==> src/rtl/apb_reg_bank_if.sv <==
// APB3 bus bundle for apb_reg_bank.
//   master : drives p_sel, p_enable, p_write, p_addr, p_w_data, p_strb
//   slave  : drives p_ready, p_slv_err, p_r_data
interface apb_reg_bank_if #(
   parameter int ADDR_W = 3,
   parameter int DATA_W = 32
);
   logic                  p_sel;
   logic                  p_enable;
   logic                  p_write;
   logic [ADDR_W-1:0]     p_addr;
   logic [DATA_W-1:0]     p_w_data;
   logic [DATA_W/8-1:0]   p_strb;
   logic                  p_ready;
   logic                  p_slv_err;
   logic [DATA_W-1:0]     p_r_data;

   modport master (
      output p_sel, p_enable, p_write, p_addr, p_w_data, p_strb,
      input  p_ready, p_slv_err, p_r_data
   );

   modport slave (
      input  p_sel, p_enable, p_write, p_addr, p_w_data, p_strb,
      output p_ready, p_slv_err, p_r_data
   );
endinterface

==> src/rtl/apb_reg_bank.sv <==
// APB3 slave register bank with per-register access modes, byte strobes,
// programmable wait states and slave error on illegal access.
//   p_clk, p_reset : clock and synchronous active-high reset
//   apb            : APB3 slave port (apb_reg_bank_if.slave)
//   hw_status      : RO sources, slice i feeds register i
//   hw_ctrl        : RW/WO register contents, 0 for RO/FIXED slices
//   wr_pulse       : one-cycle pulse per register after a committed write

// One register slot. Mode is fixed at elaboration; only RW/WO slots own flops.
//   commit/wdata/strb : byte-lane write into storage
//   status            : hardware value returned by an RO slot
//   ctrl              : storage out (0 when the slot has no storage)
//   rd_val            : value a legal read returns
//   wr_ok/rd_ok       : which access directions are legal
module apb_reg_slot #(
   parameter int              DATA_W    = 32,
   parameter bit              IS_RO     = 1'b0,
   parameter bit              IS_WO     = 1'b0,
   parameter bit              IS_FIXED  = 1'b0,
   parameter logic [DATA_W-1:0] FIXED_VAL = '0
) (
   input  logic                clk,
   input  logic                rst,
   input  logic                commit,
   input  logic [DATA_W-1:0]   wdata,
   input  logic [DATA_W/8-1:0] strb,
   input  logic [DATA_W-1:0]   status,
   output logic [DATA_W-1:0]   ctrl,
   output logic [DATA_W-1:0]   rd_val,
   output logic                wr_ok,
   output logic                rd_ok
);
   localparam bit HAS_STORE = !IS_RO && !IS_FIXED;

   assign wr_ok = HAS_STORE;
   assign rd_ok = !IS_WO;

   generate
      if (HAS_STORE) begin : g_store
         logic [DATA_W-1:0] store_q;
         logic              unused_status;

         always_ff @(posedge clk) begin
            if (rst) begin
               store_q <= '0;
            end else if (commit) begin
               for (int b = 0; b < DATA_W/8; b++)
                  if (strb[b]) store_q[b*8 +: 8] <= wdata[b*8 +: 8];
            end
         end

         assign ctrl          = store_q;
         assign rd_val        = IS_WO ? '0 : store_q;
         assign unused_status = ^status;
      end else begin : g_const
         logic unused_wr;

         assign ctrl      = '0;
         assign rd_val    = IS_RO ? status : FIXED_VAL;
         assign unused_wr = ^{clk, rst, commit, wdata, strb};
      end
   endgenerate
endmodule

module apb_reg_bank #(
   parameter int                  DATA_W      = 32,
   parameter int                  NUM_REGS    = 6,
   parameter int                  ADDR_W      = 3,
   parameter int                  WAIT_STATES = 0,
   parameter logic [NUM_REGS-1:0] RO_MASK     = 6'b000001,
   parameter logic [NUM_REGS-1:0] WO_MASK     = 6'b000010,
   parameter logic [NUM_REGS-1:0] FIXED_MASK  = 6'b001000,
   parameter logic [DATA_W-1:0]   FIXED_VAL   = 32'hCAFE_F00D
) (
   input  logic                         p_clk,
   input  logic                         p_reset,
   apb_reg_bank_if.slave                apb,
   input  logic [NUM_REGS*DATA_W-1:0]   hw_status,
   output logic [NUM_REGS*DATA_W-1:0]   hw_ctrl,
   output logic [NUM_REGS-1:0]          wr_pulse
);
   localparam int STRB_W = DATA_W/8;

   typedef struct packed {
      logic              write;
      logic [ADDR_W-1:0] addr;
      logic [DATA_W-1:0] wdata;
      logic [STRB_W-1:0] strb;
   } req_t;

   typedef enum logic [1:0] {S_IDLE, S_WAIT, S_READY} state_t;

   state_t      state_q, state_d;
   logic [3:0]  wcnt_q, wcnt_d;
   req_t        req_q, req_d;
   req_t        live, src;
   logic        load;
   logic [DATA_W-1:0] rdata_q;
   logic        err_q;

   logic [NUM_REGS-1:0]             rd_hit, wr_hit, commit, wr_ok_vec, rd_ok_vec;
   logic [NUM_REGS-1:0][DATA_W-1:0] rd_vec, ctrl_vec;
   logic        commit_any;
   logic        hit, wr_ok_s, rd_ok_s, acc_err;
   logic [DATA_W-1:0] rd_mux, rd_next;

   assign live = '{write: apb.p_write, addr: apb.p_addr,
                   wdata: apb.p_w_data, strb: apb.p_strb};

   // In zero-wait mode READY is entered on the setup edge itself, so the read
   // decode must look at the live bus rather than the not-yet-captured request.
   assign src = (state_q == S_IDLE) ? live : req_q;

   assign commit_any = (state_q == S_READY) && apb.p_sel && apb.p_enable &&
                       req_q.write && !err_q;

   genvar i;
   generate
      for (i = 0; i < NUM_REGS; i++) begin : g_slot
         assign rd_hit[i] = (src.addr   == ADDR_W'(i));
         assign wr_hit[i] = (req_q.addr == ADDR_W'(i));
         assign commit[i] = commit_any && wr_hit[i];

         apb_reg_slot #(
            .DATA_W    (DATA_W),
            .IS_RO     (RO_MASK[i]),
            .IS_WO     (WO_MASK[i]),
            .IS_FIXED  (FIXED_MASK[i]),
            .FIXED_VAL (FIXED_VAL)
         ) u_slot (
            .clk    (p_clk),
            .rst    (p_reset),
            .commit (commit[i]),
            .wdata  (req_q.wdata),
            .strb   (req_q.strb),
            .status (hw_status[i*DATA_W +: DATA_W]),
            .ctrl   (ctrl_vec[i]),
            .rd_val (rd_vec[i]),
            .wr_ok  (wr_ok_vec[i]),
            .rd_ok  (rd_ok_vec[i])
         );

         assign hw_ctrl[i*DATA_W +: DATA_W] = ctrl_vec[i];
      end
   endgenerate

   // Response decode; no hit means the index is beyond the implemented range.
   always_comb begin
      rd_mux  = '0;
      hit     = 1'b0;
      wr_ok_s = 1'b0;
      rd_ok_s = 1'b0;
      for (int r = 0; r < NUM_REGS; r++) begin
         if (rd_hit[r]) begin
            rd_mux  = rd_mux | rd_vec[r];
            hit     = 1'b1;
            wr_ok_s = wr_ok_vec[r];
            rd_ok_s = rd_ok_vec[r];
         end
      end
      acc_err = !hit || (src.write ? !wr_ok_s : !rd_ok_s);
      rd_next = (acc_err || src.write) ? '0 : rd_mux;
   end

   always_comb begin
      state_d = state_q;
      wcnt_d  = wcnt_q;
      req_d   = req_q;
      load    = 1'b0;
      case (state_q)
         S_IDLE: begin
            if (apb.p_sel && !apb.p_enable) begin
               req_d = live;
               if (WAIT_STATES == 0) begin
                  state_d = S_READY;
                  load    = 1'b1;
               end else begin
                  state_d = S_WAIT;
                  wcnt_d  = 4'(WAIT_STATES);
               end
            end
         end
         S_WAIT: begin
            if (!apb.p_sel) begin
               state_d = S_IDLE;
            end else if (apb.p_enable) begin
               if (wcnt_q == 4'd1) begin
                  state_d = S_READY;
                  load    = 1'b1;
               end else begin
                  wcnt_d = wcnt_q - 4'd1;
               end
            end
         end
         S_READY: state_d = S_IDLE;
         default: state_d = S_IDLE;
      endcase
   end

   always_ff @(posedge p_clk) begin
      if (p_reset) begin
         state_q  <= S_IDLE;
         wcnt_q   <= '0;
         req_q    <= '0;
         rdata_q  <= '0;
         err_q    <= 1'b0;
         wr_pulse <= '0;
      end else begin
         state_q  <= state_d;
         wcnt_q   <= wcnt_d;
         req_q    <= req_d;
         wr_pulse <= commit;
         if (load) begin
            rdata_q <= rd_next;
            err_q   <= acc_err;
         end
      end
   end

   assign apb.p_ready   = (state_q == S_READY);
   assign apb.p_slv_err = apb.p_ready && err_q;
   assign apb.p_r_data  = apb.p_ready ? rdata_q : '0;
endmodule

==> src/flat_wrapper.sv <==
// flat-port wrapper written by rule: the top's interface ports become plain ports
module apb_reg_bank_flat 
#(
   parameter int                  DATA_W      = 32,
   parameter int                  NUM_REGS    = 6,
   parameter int                  ADDR_W      = 3,
   parameter int                  WAIT_STATES = 0,
   parameter logic [NUM_REGS-1:0] RO_MASK     = 6'b000001,
   parameter logic [NUM_REGS-1:0] WO_MASK     = 6'b000010,
   parameter logic [NUM_REGS-1:0] FIXED_MASK  = 6'b001000,
   parameter logic [DATA_W-1:0]   FIXED_VAL   = 32'hCAFE_F00D
)
  (p_clk, p_reset, hw_status, hw_ctrl, wr_pulse, apb_p_sel, apb_p_enable, apb_p_write, apb_p_addr, apb_p_w_data, apb_p_strb, apb_p_ready, apb_p_slv_err, apb_p_r_data);
  apb_reg_bank_if #(.ADDR_W(ADDR_W), .DATA_W(DATA_W)) apb_i ();
  input  logic p_clk;
  input  logic p_reset;
  input  logic [NUM_REGS*DATA_W-1:0] hw_status;
  output logic [NUM_REGS*DATA_W-1:0] hw_ctrl;
  output logic [NUM_REGS-1:0] wr_pulse;
  input wire logic [$bits(apb_i.p_sel)-1:0] apb_p_sel;
  input wire logic [$bits(apb_i.p_enable)-1:0] apb_p_enable;
  input wire logic [$bits(apb_i.p_write)-1:0] apb_p_write;
  input wire logic [$bits(apb_i.p_addr)-1:0] apb_p_addr;
  input wire logic [$bits(apb_i.p_w_data)-1:0] apb_p_w_data;
  input wire logic [$bits(apb_i.p_strb)-1:0] apb_p_strb;
  output wire logic [$bits(apb_i.p_ready)-1:0] apb_p_ready;
  output wire logic [$bits(apb_i.p_slv_err)-1:0] apb_p_slv_err;
  output wire logic [$bits(apb_i.p_r_data)-1:0] apb_p_r_data;
  assign apb_i.p_sel = apb_p_sel;
  assign apb_i.p_enable = apb_p_enable;
  assign apb_i.p_write = apb_p_write;
  assign apb_i.p_addr = apb_p_addr;
  assign apb_i.p_w_data = apb_p_w_data;
  assign apb_i.p_strb = apb_p_strb;
  assign apb_p_ready = apb_i.p_ready;
  assign apb_p_slv_err = apb_i.p_slv_err;
  assign apb_p_r_data = apb_i.p_r_data;
  apb_reg_bank #(.DATA_W(DATA_W), .NUM_REGS(NUM_REGS), .ADDR_W(ADDR_W), .WAIT_STATES(WAIT_STATES), .RO_MASK(RO_MASK), .WO_MASK(WO_MASK), .FIXED_MASK(FIXED_MASK), .FIXED_VAL(FIXED_VAL)) u_core (.p_clk(p_clk), .p_reset(p_reset), .apb(apb_i), .hw_status(hw_status), .hw_ctrl(hw_ctrl), .wr_pulse(wr_pulse));
endmodule
==> config.mk <==
export PLATFORM = ihp-sg13g2
export DESIGN_NAME = apb_reg_bank_flat
export DESIGN_NICKNAME = d
export VERILOG_FILES = /design/src/rtl/apb_reg_bank_if.sv /design/src/rtl/apb_reg_bank.sv /design/src/flat_wrapper.sv
export SDC_FILE = /design/constraint.sdc
export NUM_CORES = 1
export LEC_CHECK = 0
export ABC_CLOCK_PERIOD_IN_PS = 1700
export BUFFER_PORTS_ARGS = -buffer_cell sg13g2_buf_2
export CORE_AREA = 18 18 167 281
export CTS_CLUSTER_SIZE = 8
export DETAILED_ROUTE_END_ITERATION = 8
export DIE_AREA = 0 0 185 299
export PLACE_DENSITY_LB_ADDON = 0.08
export SETUP_SLACK_MARGIN = 0.4
export SYNTH_ARGS = -nofsm -noshare
export SYNTH_HDL_FRONTEND = slang
export SYNTH_SLANG_ARGS = --single-unit
==> constraint.sdc <==
create_clock -name p_clk -period 1.7 [get_ports p_clk]
set_clock_uncertainty 0.15 [all_clocks]
set_input_delay 0.17 -clock p_clk [delete_from_list [all_inputs] [get_ports p_clk]]
set_output_delay 0.17 -clock p_clk [all_outputs]
set_load 0.02 [all_outputs]
==> results of run 1 <==
[sequential cells by signal (all words and copies together), names as in the netlist]
signal / count
u_core.g_slot.u_slot.ctrl: 128
u_core.state_q: 1
u_core.rdata_q: 32
u_core.req_q: 40
u_core.err_q: 1
u_core.wr_pulse: 6
[critical path, cell delays in order, from the launching register on]
cell and delay (ns):
dfrbpq_2 0.24, buf_8 0.10, buf_1 0.09, buf_1 0.08, or4_1 0.20, o21ai_1 0.07
buf_1 0.11, buf_1 0.09, nand2_1 0.06, and4_1 0.13, o21ai_1 0.09
[where the power goes]
group	switching (mW)	internal [mW]
combinational	0.425	0.308
sequential	0.0491	6.69
clock	1.41	2.59
total	1.88	9.60
[final cells by class]
type | instances | area [sq um] | share of cell area (%)
clock buffer | 33 | 1388 | 5.148
tie | 272 | 1974 | 7.321
sequential | 208 | 10190 | 37.80
multi-input combinational | 806 | 7916 | 29.36
timing repair buffer | 447 | 5411 | 20.07
inverter | 15 | 81.65 | 0.3028
[worst min path at each step]
| stage | from | end |
|---|---|---|
| after floorplan | u_core.rdata_q[28]$_SDFFE_PP0P_ | u_core.rdata_q[28]$_SDFFE_PP0P_ |
| after global placement | u_core.rdata_q[29]$_SDFFE_PP0P_ | u_core.rdata_q[29]$_SDFFE_PP0P_ |
| after detailed placement | u_core.rdata_q[3]$_SDFFE_PP0P_ | u_core.rdata_q[3]$_SDFFE_PP0P_ |
| after CTS | hw_status[15] | u_core.rdata_q[15]$_SDFFE_PP0P_ |
| after global routing | hw_status[12] | u_core.rdata_q[12]$_SDFFE_PP0P_ |
| final | hw_status[25] | u_core.rdata_q[25]$_SDFFE_PP0P_ |
[cells by family (layout without fill, tap and decap cells)]
| kind of cell | after synthesis | after routing | synth area share, % |
|---|---|---|---|
| AOI/OAI and AO/OA | 249 | 249 | 12.63 |
| buffers and inverters | 168 | 495 | 7.083 |
| DFF | 208 | 208 | 54.64 |
| muxes | 27 | 27 | 2.627 |
| other | 2 | 272 | 0.07784 |
| and+or+nand+nor | 530 | 530 | 22.94 |
[metal layers]
layer,vias up,wire [um],GRT usage [%]
Metal3,345,21000,16.82
Metal1,4954,-,-
Metal2,4360,26460,30.43
Metal5,-,0,0
Metal4,0,4023,2.187
[cell usage in the layout (no fill, tap or decap)]
cell type      instances
dfrbpq_2               2
nand2b_2               1
dfrbpq_1             206
o21ai_1               81
or4_1                  1
nand3_1               34
a22oi_1               18
and3_1                 2
a21o_2                 1
mux2_2                 4
nor4_2                 5
nand2b_1              27
buf_16                36
or2_1                  2
and4_1                11
buf_2                248
a21oi_2               55
and2_2                26
nor2b_1                8
nand4_1                1
tiehi                208
nor2_1                27
a21oi_1               83
nand3b_1               2
buf_8                 62
buf_4                 15
inv_1                 15
a221oi_1              11
nor2_2                 4
nand2_2              110
tielo                 64
nor3_2                 2
nand2_1              233
dlygate4sd3_1         41
and2_1                32
mux2_1                23
or3_1                  2
buf_1                 78
[repair_timing]
action | CTS | global route
pin swaps | 105 | 15
setup endpoints to repair | 231 | 236
hold buffers | 41 | 0
setup buffers | 37 | 11
resized for setup | 256 | 74
hold endpoints to repair | 40 | 0
==> metrics.yaml, run 1 <==
run_status:
  status: "finished, final reports clean"
timing:
  maxSlewHeadroom_pct: 88.07
  hold_ws_ns: 0.02209
  clock.fmax_mhz: 646.2
  post-route-period-util_pct: 91.03
  tightest_slew_ns: 0.2991
  setup_tns_ns: 0
  drv_fanout: 0
  layout_min_cycle_time_ns: 1.548
  slew_violations: 0
  rsz0062_at_grt: "true"
  setup_slack_ns: 0.1525
  finalHoldViolations: 0
  finalSetupViolCount: 0
power:
  power.density_nw_per_um2: 425.8
  ir_drop_mv: 43.55
  p_total_mw: 11.48
  p_leak_nw: 935.3
critical_path:
  critPathArrivalTime_ns: 1.57
  path_max_fanout: 6
  reg2regPathDepth: 10
  endpoint_kind: "flop"
  endpoint: "u_core.rdata_q[27]$_SDFFE_PP0P_"
  worstReg2RegEnd: "u_core.rdata_q[27]$_SDFFE_PP0P_"
  timing.rr.start: "u_core.state_q[1]$_SDFFE_PP0P_"
  start_kind: "flop"
  cp-startpoint: "u_core.state_q[1]$_SDFFE_PP0P_"
  crit_type: "flop to flop"
  r2r_slack_ns: 0.15
  worstPathRequired_ns: 1.72
finish:
  final_area_sq_um: 26960
  fillerInstances: 1833
  utilization_pct: 69.70
  area_growth_pct: 44.59
  diodes: 0
  fin_nets: 2017
  layout-drive-gt1-share_pct: 32.06
  stdcell_count: 1781
placed_design:
  dp_slack_ns: -0.003617
  place_area_sq_um: 22590
  io_buffers: 243
  placed_cells: 1659
  gp_congestion: 0.5626
  dpl.hpwl_mm: 40.15
logic_synthesis:
  synth.area.top_cells: "dfrbpq_1, nand2_1, a21oi_1, buf_1, o21ai_1"
  ys_types: 32
  syn_area_per_cell_sq_um: 15.75
  synth_ff_type: "dfrbpq_1"
  netlist_area_sq_um: 18650
  ys_seq_elements: 208
  synth.largest_area_cell: "dfrbpq_1"
  netlist.area_leader.share_pct: 54.64
  synth_cells: 1184
  ys_seq_area_share_pct: 54.64
  yosysWarningCount: 1
  yosysMostFrequentCell: "nand2_1"
  synth_commonest_cells: "nand2_1, dfrbpq_1, a21oi_1, buf_1, o21ai_1"
cts:
  cts_made_buffers: 31
  clkSinkCount: 208
  clock_latency_ns: 0.30
  cts.clk_slew.worst_paths_ns: 0.03
  cts-htree-levels: 2
  cts_buffer_depth: 3
  cts_root_buffer: "buf_8"
  cts_tree: "done"
floorplanning:
  rows: 69
  die_area_sq_um: 55320
  die_h_um: 299
  chipWidth_um: 185
  start_util_pct: 48.21
  core_sq_um: 38680
  num_tap_cells: 0
  io_pins: 468
global_route:
  grt_max_degree: 9
  grt_pass1_wl_mm: 73.89
  grt_pass1_vias: 9702
  grt_usage_pct: 11.96
  overflow: 0
  antenna_found_initial: 0
worst_hold_path:
  hold_path_class: "input port to flop"
  hold_depth: 3
detailed_routing:
  wl_per_cell_um: 28.90
  drt-total-wl_mm: 51.48
  avgViaCountPerCell: 5.423
  route.antenna.remaining_nets: 0
  vias: 9659
  drc_errors: 0
  drt_iter0_markers: 636
  dr.pass1.iters: 5
run:
  drv_cap: 0
(Power assumes the default switching activity.)
==> inputs of run 2 (changes only) <==
- REMOVE_ABC_BUFFERS: default -> 1
==> run 2 against run 1 <==
Via count fell by 0.34%. Critical endpoint is now u_core.rdata_q[3]$_SDFFE_PP0P_. Cell count rose by 1.5%. Combinational power rose by 7.8%. Final area rose by 2.9%. Routed wire length fell by 2.5%. Maximum frequency rose by 4.6%. First-iteration DRC count fell by 28%. Utilization rose by 2.0 points. Largest power group unchanged. Non-clock buffer count rose by 27.
==> metrics.yaml, run 2 (synthesis results as in run 1) <==
global_route:
  grt_pass1_vias: 9993  # was 9702
  grt_pass1_wl_mm: 73.16  # was 73.89 mm
  grt_usage_pct: 11.69  # was 11.96%
  antenna_found_initial: 0  # unchanged
  overflow: 0  # unchanged
  grt_max_degree: 9  # unchanged
critical_path:
  crit_top_cell: "buf_8"  # was buf_1
  crit_chain: "buf_8, mux2_2, nand2_2, nand4_1, buf_4, buf_8, buf_16, o21ai_1"  # was buf_8, buf_1, buf_1, or4_1, o21ai_1, buf_1, buf_1, nand2_1, and4_1, o21ai_1
  worstPathRequired_ns: 1.71  # was 1.72 ns
  critPathArrivalTime_ns: 1.49  # was 1.57 ns
  worst-path-buf-inv: 4  # was 5
  crit_type: "flop to flop"  # unchanged
  path_max_fanout: 8  # was 6
  cp_top_family: "buffers and inverters"  # unchanged
  endpoint_kind: "flop"  # unchanged
  max_stage_delay_ns: 0.26  # was 0.24 ns
  start_kind: "flop"  # unchanged
  cpMaxStageDelayCell: "mux2_2"  # was dfrbpq_2
placed_design:
  dp_slack_ns: 0.05780  # was -0.003617 ns
  placed_cells: 1669  # was 1659
  place_area_sq_um: 22650  # was 22590 sq um
  io_buffers: 243  # unchanged
  gp_congestion: 0.5284  # was 0.5626
  dpl.hpwl_mm: 38.22  # was 40.15 mm
floorplanning:
  chipWidth_um: 185  # unchanged
  start_util_pct: 48.21  # unchanged
  num_tap_cells: 0  # unchanged
  die_area_sq_um: 55320  # unchanged
  rows: 69  # unchanged
  core_sq_um: 38680  # unchanged
  die_h_um: 299  # unchanged
  io_pins: 468  # unchanged
finish:
  final_common_cell: "buf_2"  # unchanged
  stdcell_count: 1808  # was 1781
  diodes: 0  # unchanged
  fin_nets: 2044  # was 2017
  final_cell_mix: "buf_2, tiehi, nand2_1, dfrbpq_1, nand2_2"  # was buf_2, nand2_1, tiehi, dfrbpq_1, nand2_2
  utilization_pct: 71.73  # was 69.70%
  layout-drive-gt1-share_pct: 35.73  # was 32.06%
  largest_reg_flops: 128  # unchanged
  final_area_sq_um: 27750  # was 26960 sq um
  area_growth_pct: 48.80  # was 44.59%
power:
  p_total_mw: 11.54  # was 11.48 mW
  ir_drop_mv: 22.24  # was 43.55 mV
  power.density_nw_per_um2: 415.9  # was 425.8 nW/um^2
  p_leak_nw: 902.4  # was 935.3 nW
detailed_routing:
  drc_errors: 0  # unchanged
  vias: 9626  # was 9659
  drt-total-wl_mm: 50.17  # was 51.48 mm
  wl_per_cell_um: 27.75  # was 28.90 um
  dr.pass1.iters: 5  # unchanged
  route.antenna.remaining_nets: 0  # unchanged
  avgViaCountPerCell: 5.324  # was 5.423
  drt_iter0_markers: 460  # was 636
timing:
  post-route-period-util_pct: 87.02  # was 91.03%
  setup_slack_ns: 0.2207  # was 0.1525 ns
  maxSlewHeadroom_pct: 83.84  # was 88.07%
  rsz0062_at_grt: "true"  # unchanged
  drv_fanout: 0  # unchanged
  finalSetupViolCount: 0  # unchanged
  finalHoldViolations: 0  # unchanged
  hold_ws_ns: 0.03149  # was 0.02209 ns
  layout_min_cycle_time_ns: 1.479  # was 1.548 ns
  clock.fmax_mhz: 676.0  # was 646.2 MHz
  tightest_slew_ns: 0.4051  # was 0.2991 ns
  setup_tns_ns: 0  # unchanged
  slew_violations: 0  # unchanged
cts:
  cts_tree: "done"  # unchanged
  cts-htree-levels: 2  # unchanged
  cts_root_buffer: "buf_8"  # unchanged
  cts_made_buffers: 31  # unchanged
  cts.clk_slew.worst_paths_ns: 0.03  # about the same
  clock_latency_ns: 0.30  # about the same
  clkSinkCount: 208  # unchanged
  cts_buffer_depth: 3  # unchanged
worst_hold_path:
  hold_path_class: "input port to flop"  # unchanged
run_status:
  status: "finished, final reports clean"  # unchanged
run:
  drv_cap: 0  # unchanged
run 2: power by group:
part | internal, mW | switching, mW
clock | 2.59 | 1.42
sequential | 6.70 | 0.0453
combinational | 0.362 | 0.429
run 2: worst paths after layout:
check	from	end	slack (ns)	depth (start not counted)
worst max register to register	u_core.state_q[1]$_SDFFE_PP0P_	u_core.rdata_q[3]$_SDFFE_PP0P_	0.22	8
worst max-delay path	u_core.state_q[1]$_SDFFE_PP0P_	u_core.rdata_q[3]$_SDFFE_PP0P_	0.22	8
worst min-delay path	hw_status[12]	u_core.rdata_q[12]$_SDFFE_PP0P_	0.03	4
worst min register to register	u_core.rdata_q[22]$_SDFFE_PP0P_	u_core.rdata_q[22]$_SDFFE_PP0P_	0.13	2
run 2: area by class of cell:
class                      count  area [sq um]
fill                        1779         10940
multi-input combinational    806          8174
clock buffer                  33          1388
sequential                   208         10200
tie                          272          1974
timing repair buffer         474          5933
inverter                      15         81.65
run 2: what timing repair did:
item | CTS | global route
setup endpoints to repair | 218 | 212
hold buffers | 41 | 0
setup buffers | 60 | 5
pin swaps | 170 | 57
resized for setup | 318 | 96
endpoints found under the hold margin | 41 | 0
run 2: tightest hold or removal path, cell delays in order:
cell	delay [ns]
buf_2	0.06
nand2_2	0.04
and4_1	0.09
o21ai_1	0.07
run 2: per-layer routing:
layer	global-route usage (%)	wire, um
Metal2	29.40	26250
Metal3	18.02	21710
Metal5	0	0
Metal4	0.4930	2207
==> inputs of run 3 (changes only) <==
==> constraint.sdc (replaced) <==
create_clock -name p_clk -period 1.7 [get_ports p_clk]
set_clock_uncertainty 0.15 [all_clocks]
set_input_delay 0.34 -clock p_clk [delete_from_list [all_inputs] [get_ports p_clk]]
set_output_delay 0.34 -clock p_clk [all_outputs]
set_load 0.02 [all_outputs]
==> run 3 against run 2 <==
Final area decreased by 1.5%. Maximum frequency is 2.0% lower. Sequential power is essentially flat. Highest routed layer unchanged. Critical endpoint is now apb_p_r_data[12]. Global-route usage is 0.34 points lower. Critical path type is now flop to output pin. Total power down 0.69%. Count of clock-buffer cells in the layout unchanged. Via count barely moved.
==> metrics.yaml, run 3 (synthesis results as in run 1) <==
timing:
  drv_fanout: 0  # unchanged
  maxSlewHeadroom_pct: 89.70  # was 83.84%
  setup_slack_ns: 0.1905  # was 0.2207 ns
  layout_min_cycle_time_ns: 1.510  # was 1.479 ns
  clock.fmax_mhz: 662.5  # was 676.0 MHz
  slew_violations: 0  # unchanged
  rsz0062_at_grt: "true"  # unchanged
  post-route-period-util_pct: 88.80  # was 87.02%
  finalHoldViolations: 0  # unchanged
  finalSetupViolCount: 0  # unchanged
  tightest_slew_ns: 0.2582  # was 0.4051 ns
finish:
  stdcell_count: 1780  # was 1808
  final_cell_mix: "buf_2, tiehi, dfrbpq_1, nand2_1, nand2_2"  # was buf_2, tiehi, nand2_1, dfrbpq_1, nand2_2
  final_area_sq_um: 27340  # was 27750 sq um
  final_common_cell: "buf_2"  # unchanged
  layout-drive-gt1-share_pct: 37.08  # was 35.73%
  area_growth_pct: 46.60  # was 48.80%
  diodes: 0  # unchanged
  final-seq-area_sq_um: 10200  # unchanged
  largest_reg_flops: 128  # unchanged
  multi_input_area_sq_um: 8183  # was 8174 sq um
  utilization_pct: 70.67  # was 71.73%
  fillerInstances: 1856  # was 1779
  fin_nets: 2016  # was 2044
power:
  clock_power_share_pct: 34.9  # was 34.7%
  p_comb_share_pct: 6.2  # was 6.9%
  ir_drop_mv: 18.78  # was 22.24 mV
  internal_power_mw: 9.590  # was 9.652 mW
  share_seq_of_total_power_pct: 58.8  # was 58.4%
  power.switching_mw: 1.870  # was 1.889 mW
  p_leak_nw: 910.0  # was 902.4 nW
  swShare_pct: 16.32  # was 16.37%
  power.density_nw_per_um2: 419.2  # was 415.9 nW/um^2
global_route:
  grt_pass1_wl_mm: 71.30  # was 73.16 mm
  grtUsagemetal4_pct: 0.03181  # was 0.4930%
  overflow: 0  # unchanged
  use_metal2_pct: 28.74  # was 29.40%
  antenna_found_initial: 0  # unchanged
  grtUsagemetal3_pct: 17.69  # was 18.02%
  grt_pass1_vias: 9723  # was 9993
  grt_max_degree: 9  # unchanged
  grt_usage_pct: 11.35  # was 11.69%
  busiest_layer: "Metal2"  # unchanged
cts:
  cts-htree-levels: 2  # unchanged
  cts_buffer_depth: 3  # unchanged
  cts_root_buffer: "buf_8"  # unchanged
  clkSinkCount: 208  # unchanged
  cts.clk_slew.worst_paths_ns: 0.03  # about the same
  cts_tree: "done"  # unchanged
  clock_latency_ns: 0.30  # about the same
  cts_made_buffers: 31  # unchanged
critical_path:
  worstPathRequired_ns: 1.21  # was 1.71 ns
  r2r_slack_ns: 0.20  # was 0.22 ns
  worst-path-buf-inv: 5  # was 4
  start_kind: "flop"  # unchanged
  critPathArrivalTime_ns: 1.02  # was 1.49 ns
  max_stage_delay_ns: 0.22  # was 0.26 ns
  endpoint_kind: "output pin"  # was flop
  worstReg2RegEnd: "u_core.rdata_q[2]$_SDFFE_PP0P_"  # was u_core.rdata_q[3]$_SDFFE_PP0P_
  crit_type: "flop to output pin"  # was flop to flop
  timing.rr.start: "u_core.state_q[1]$_SDFFE_PP0P_"  # unchanged
  cp_top_family: "buffers and inverters"  # unchanged
  cpMaxStageDelayCell: "dfrbpq_2"  # was mux2_2
  reg2regPathDepth: 8  # unchanged
  path_max_fanout: 8  # unchanged
  crit_chain: "buf_8, buf_16, buf_16, buf_16, and2_2, buf_8"  # was buf_8, mux2_2, nand2_2, nand4_1, buf_4, buf_8, buf_16, o21ai_1
  crit_top_cell: "buf_16"  # was buf_8
worst_hold_path:
  hold_depth: 3  # was 4
  hold_end: "u_core.req_q[31]$_SDFFE_PP0P_"  # was u_core.rdata_q[12]$_SDFFE_PP0P_
  holdCritStartpoint: "apb_p_w_data[27]"  # was hw_status[12]
  hold_path_class: "input port to flop"  # unchanged
run:
  drv_cap: 0  # unchanged
floorplanning:
  die_h_um: 299  # unchanged
  die_area_sq_um: 55320  # unchanged
  chipWidth_um: 185  # unchanged
  io_pins: 468  # unchanged
  start_util_pct: 48.21  # unchanged
  rows: 69  # unchanged
  num_tap_cells: 0  # unchanged
  core_sq_um: 38680  # unchanged
detailed_routing:
  vias: 9620  # was 9626
  route.antenna.remaining_nets: 0  # unchanged
  drc_errors: 0  # unchanged
  avgViaCountPerCell: 5.404  # was 5.324
  drt-total-wl_mm: 49.22  # was 50.17 mm
  drt_iter0_markers: 542  # was 460
  dr.pass1.iters: 4  # was 5
  wl_per_cell_um: 27.65  # was 27.75 um
run_status:
  status: "finished, final reports clean"  # unchanged
placed_design:
  dpl.hpwl_mm: 37.90  # was 38.22 mm
  placed_cells: 1679  # was 1669
  gp_congestion: 0.5260  # was 0.5284
  dp_slack_ns: -0.1023  # was 0.05780 ns
  place_area_sq_um: 22810  # was 22650 sq um
  io_buffers: 243  # unchanged
[run 3: cell types whose count changed in the layout (fill, tap and decap cells not counted), moves of 3 or more]
cell	delta
buf_2	-3
nor2_2	-7
nor2_1	+7
buf_1	+4
and2_1	-5
and2_2	+5
buf_8	+15
dlygate4sd3_1	-41
nand2_2	+11
nand2_1	-11
[run 3: metal layers]
layer	wire [um]	part of all wire [%]	up-vias
Metal1	-	-	4947
Metal2	25650	52	4383
Metal3	21740	44	290
Metal4	1831	3.7	0
Metal5	0	0	-
[run 3: worst register-to-register path, stage by stage, from the launching register on]
cell and delay [ns]:
dfrbpq_2 0.22, buf_8 0.10, buf_2 0.10, mux2_2 0.22
nand2_1 0.06, nand4_1 0.17, buf_8 0.15, buf_8 0.09
o21ai_1 0.10
[run 3: repair_timing]
item	CTS	global route
hold buffers	0	0
gates resized for setup	327	106
setup buffers	44	24
pin swaps	184	43
endpoints found under the setup margin	232	231
[run 3: per-stage QoR]
stage                     power, mW  setup TNS (ns)  hold WS [ns]
after floorplan               7.065         -108.93        0.1111
after global placement        7.333          -3.180        0.1208
after detailed placement      7.339          -2.480        0.1250
after CTS                     11.41               0       0.04119
after global routing          11.72               0       0.03329
final                         11.46               0       0.06880
[run 3: worst max path at each step]
stage	from	to	slack, ns	cells after the start
2_1_floorplan	u_core.state_q[1]$_SDFFE_PP0P_	u_core.rdata_q[25]$_SDFFE_PP0P_	-1.62	4
3_3_place_gp	apb_p_enable	u_core.g_slot[4].u_slot.ctrl[29]$_SDFFE_PP0P_	-0.12	8
3_5_place_dp	apb_p_enable	u_core.g_slot[4].u_slot.ctrl[29]$_SDFFE_PP0P_	-0.10	8
4_1_cts	u_core.state_q[1]$_SDFFE_PP0P_	apb_p_r_data[12]	0.17	6
5_1_grt	u_core.state_q[1]$_SDFFE_PP0P_	apb_p_r_data[12]	0.12	6
6_report	u_core.state_q[1]$_SDFFE_PP0P_	apb_p_r_data[12]	0.19	6
[run 3: power groups by stage]
| stage | registers, mW | logic [mW] | clock network (mW) |
|---|---|---|---|
| 3_3_place_gp | 6.78 | 0.550 | 0 |
| 5_1_grt | 6.75 | 0.780 | 4.20 |
| 6_report | 6.74 | 0.716 | 4.00 |
| 2_1_floorplan | 6.78 | 0.284 | 0 |
| 3_5_place_dp | 6.79 | 0.554 | 0 |
| 4_1_cts | 6.74 | 0.640 | 4.03 |
[run 3: area by class of cell]
type | count | share of cell area (%)
Sequential cell | 208 | 37.30
Multi-Input combinational cell | 806 | 29.93
Timing Repair Buffer | 446 | 20.17
Tie cell | 272 | 7.221
Clock buffer | 33 | 5.077
Inverter | 15 | 0.2986
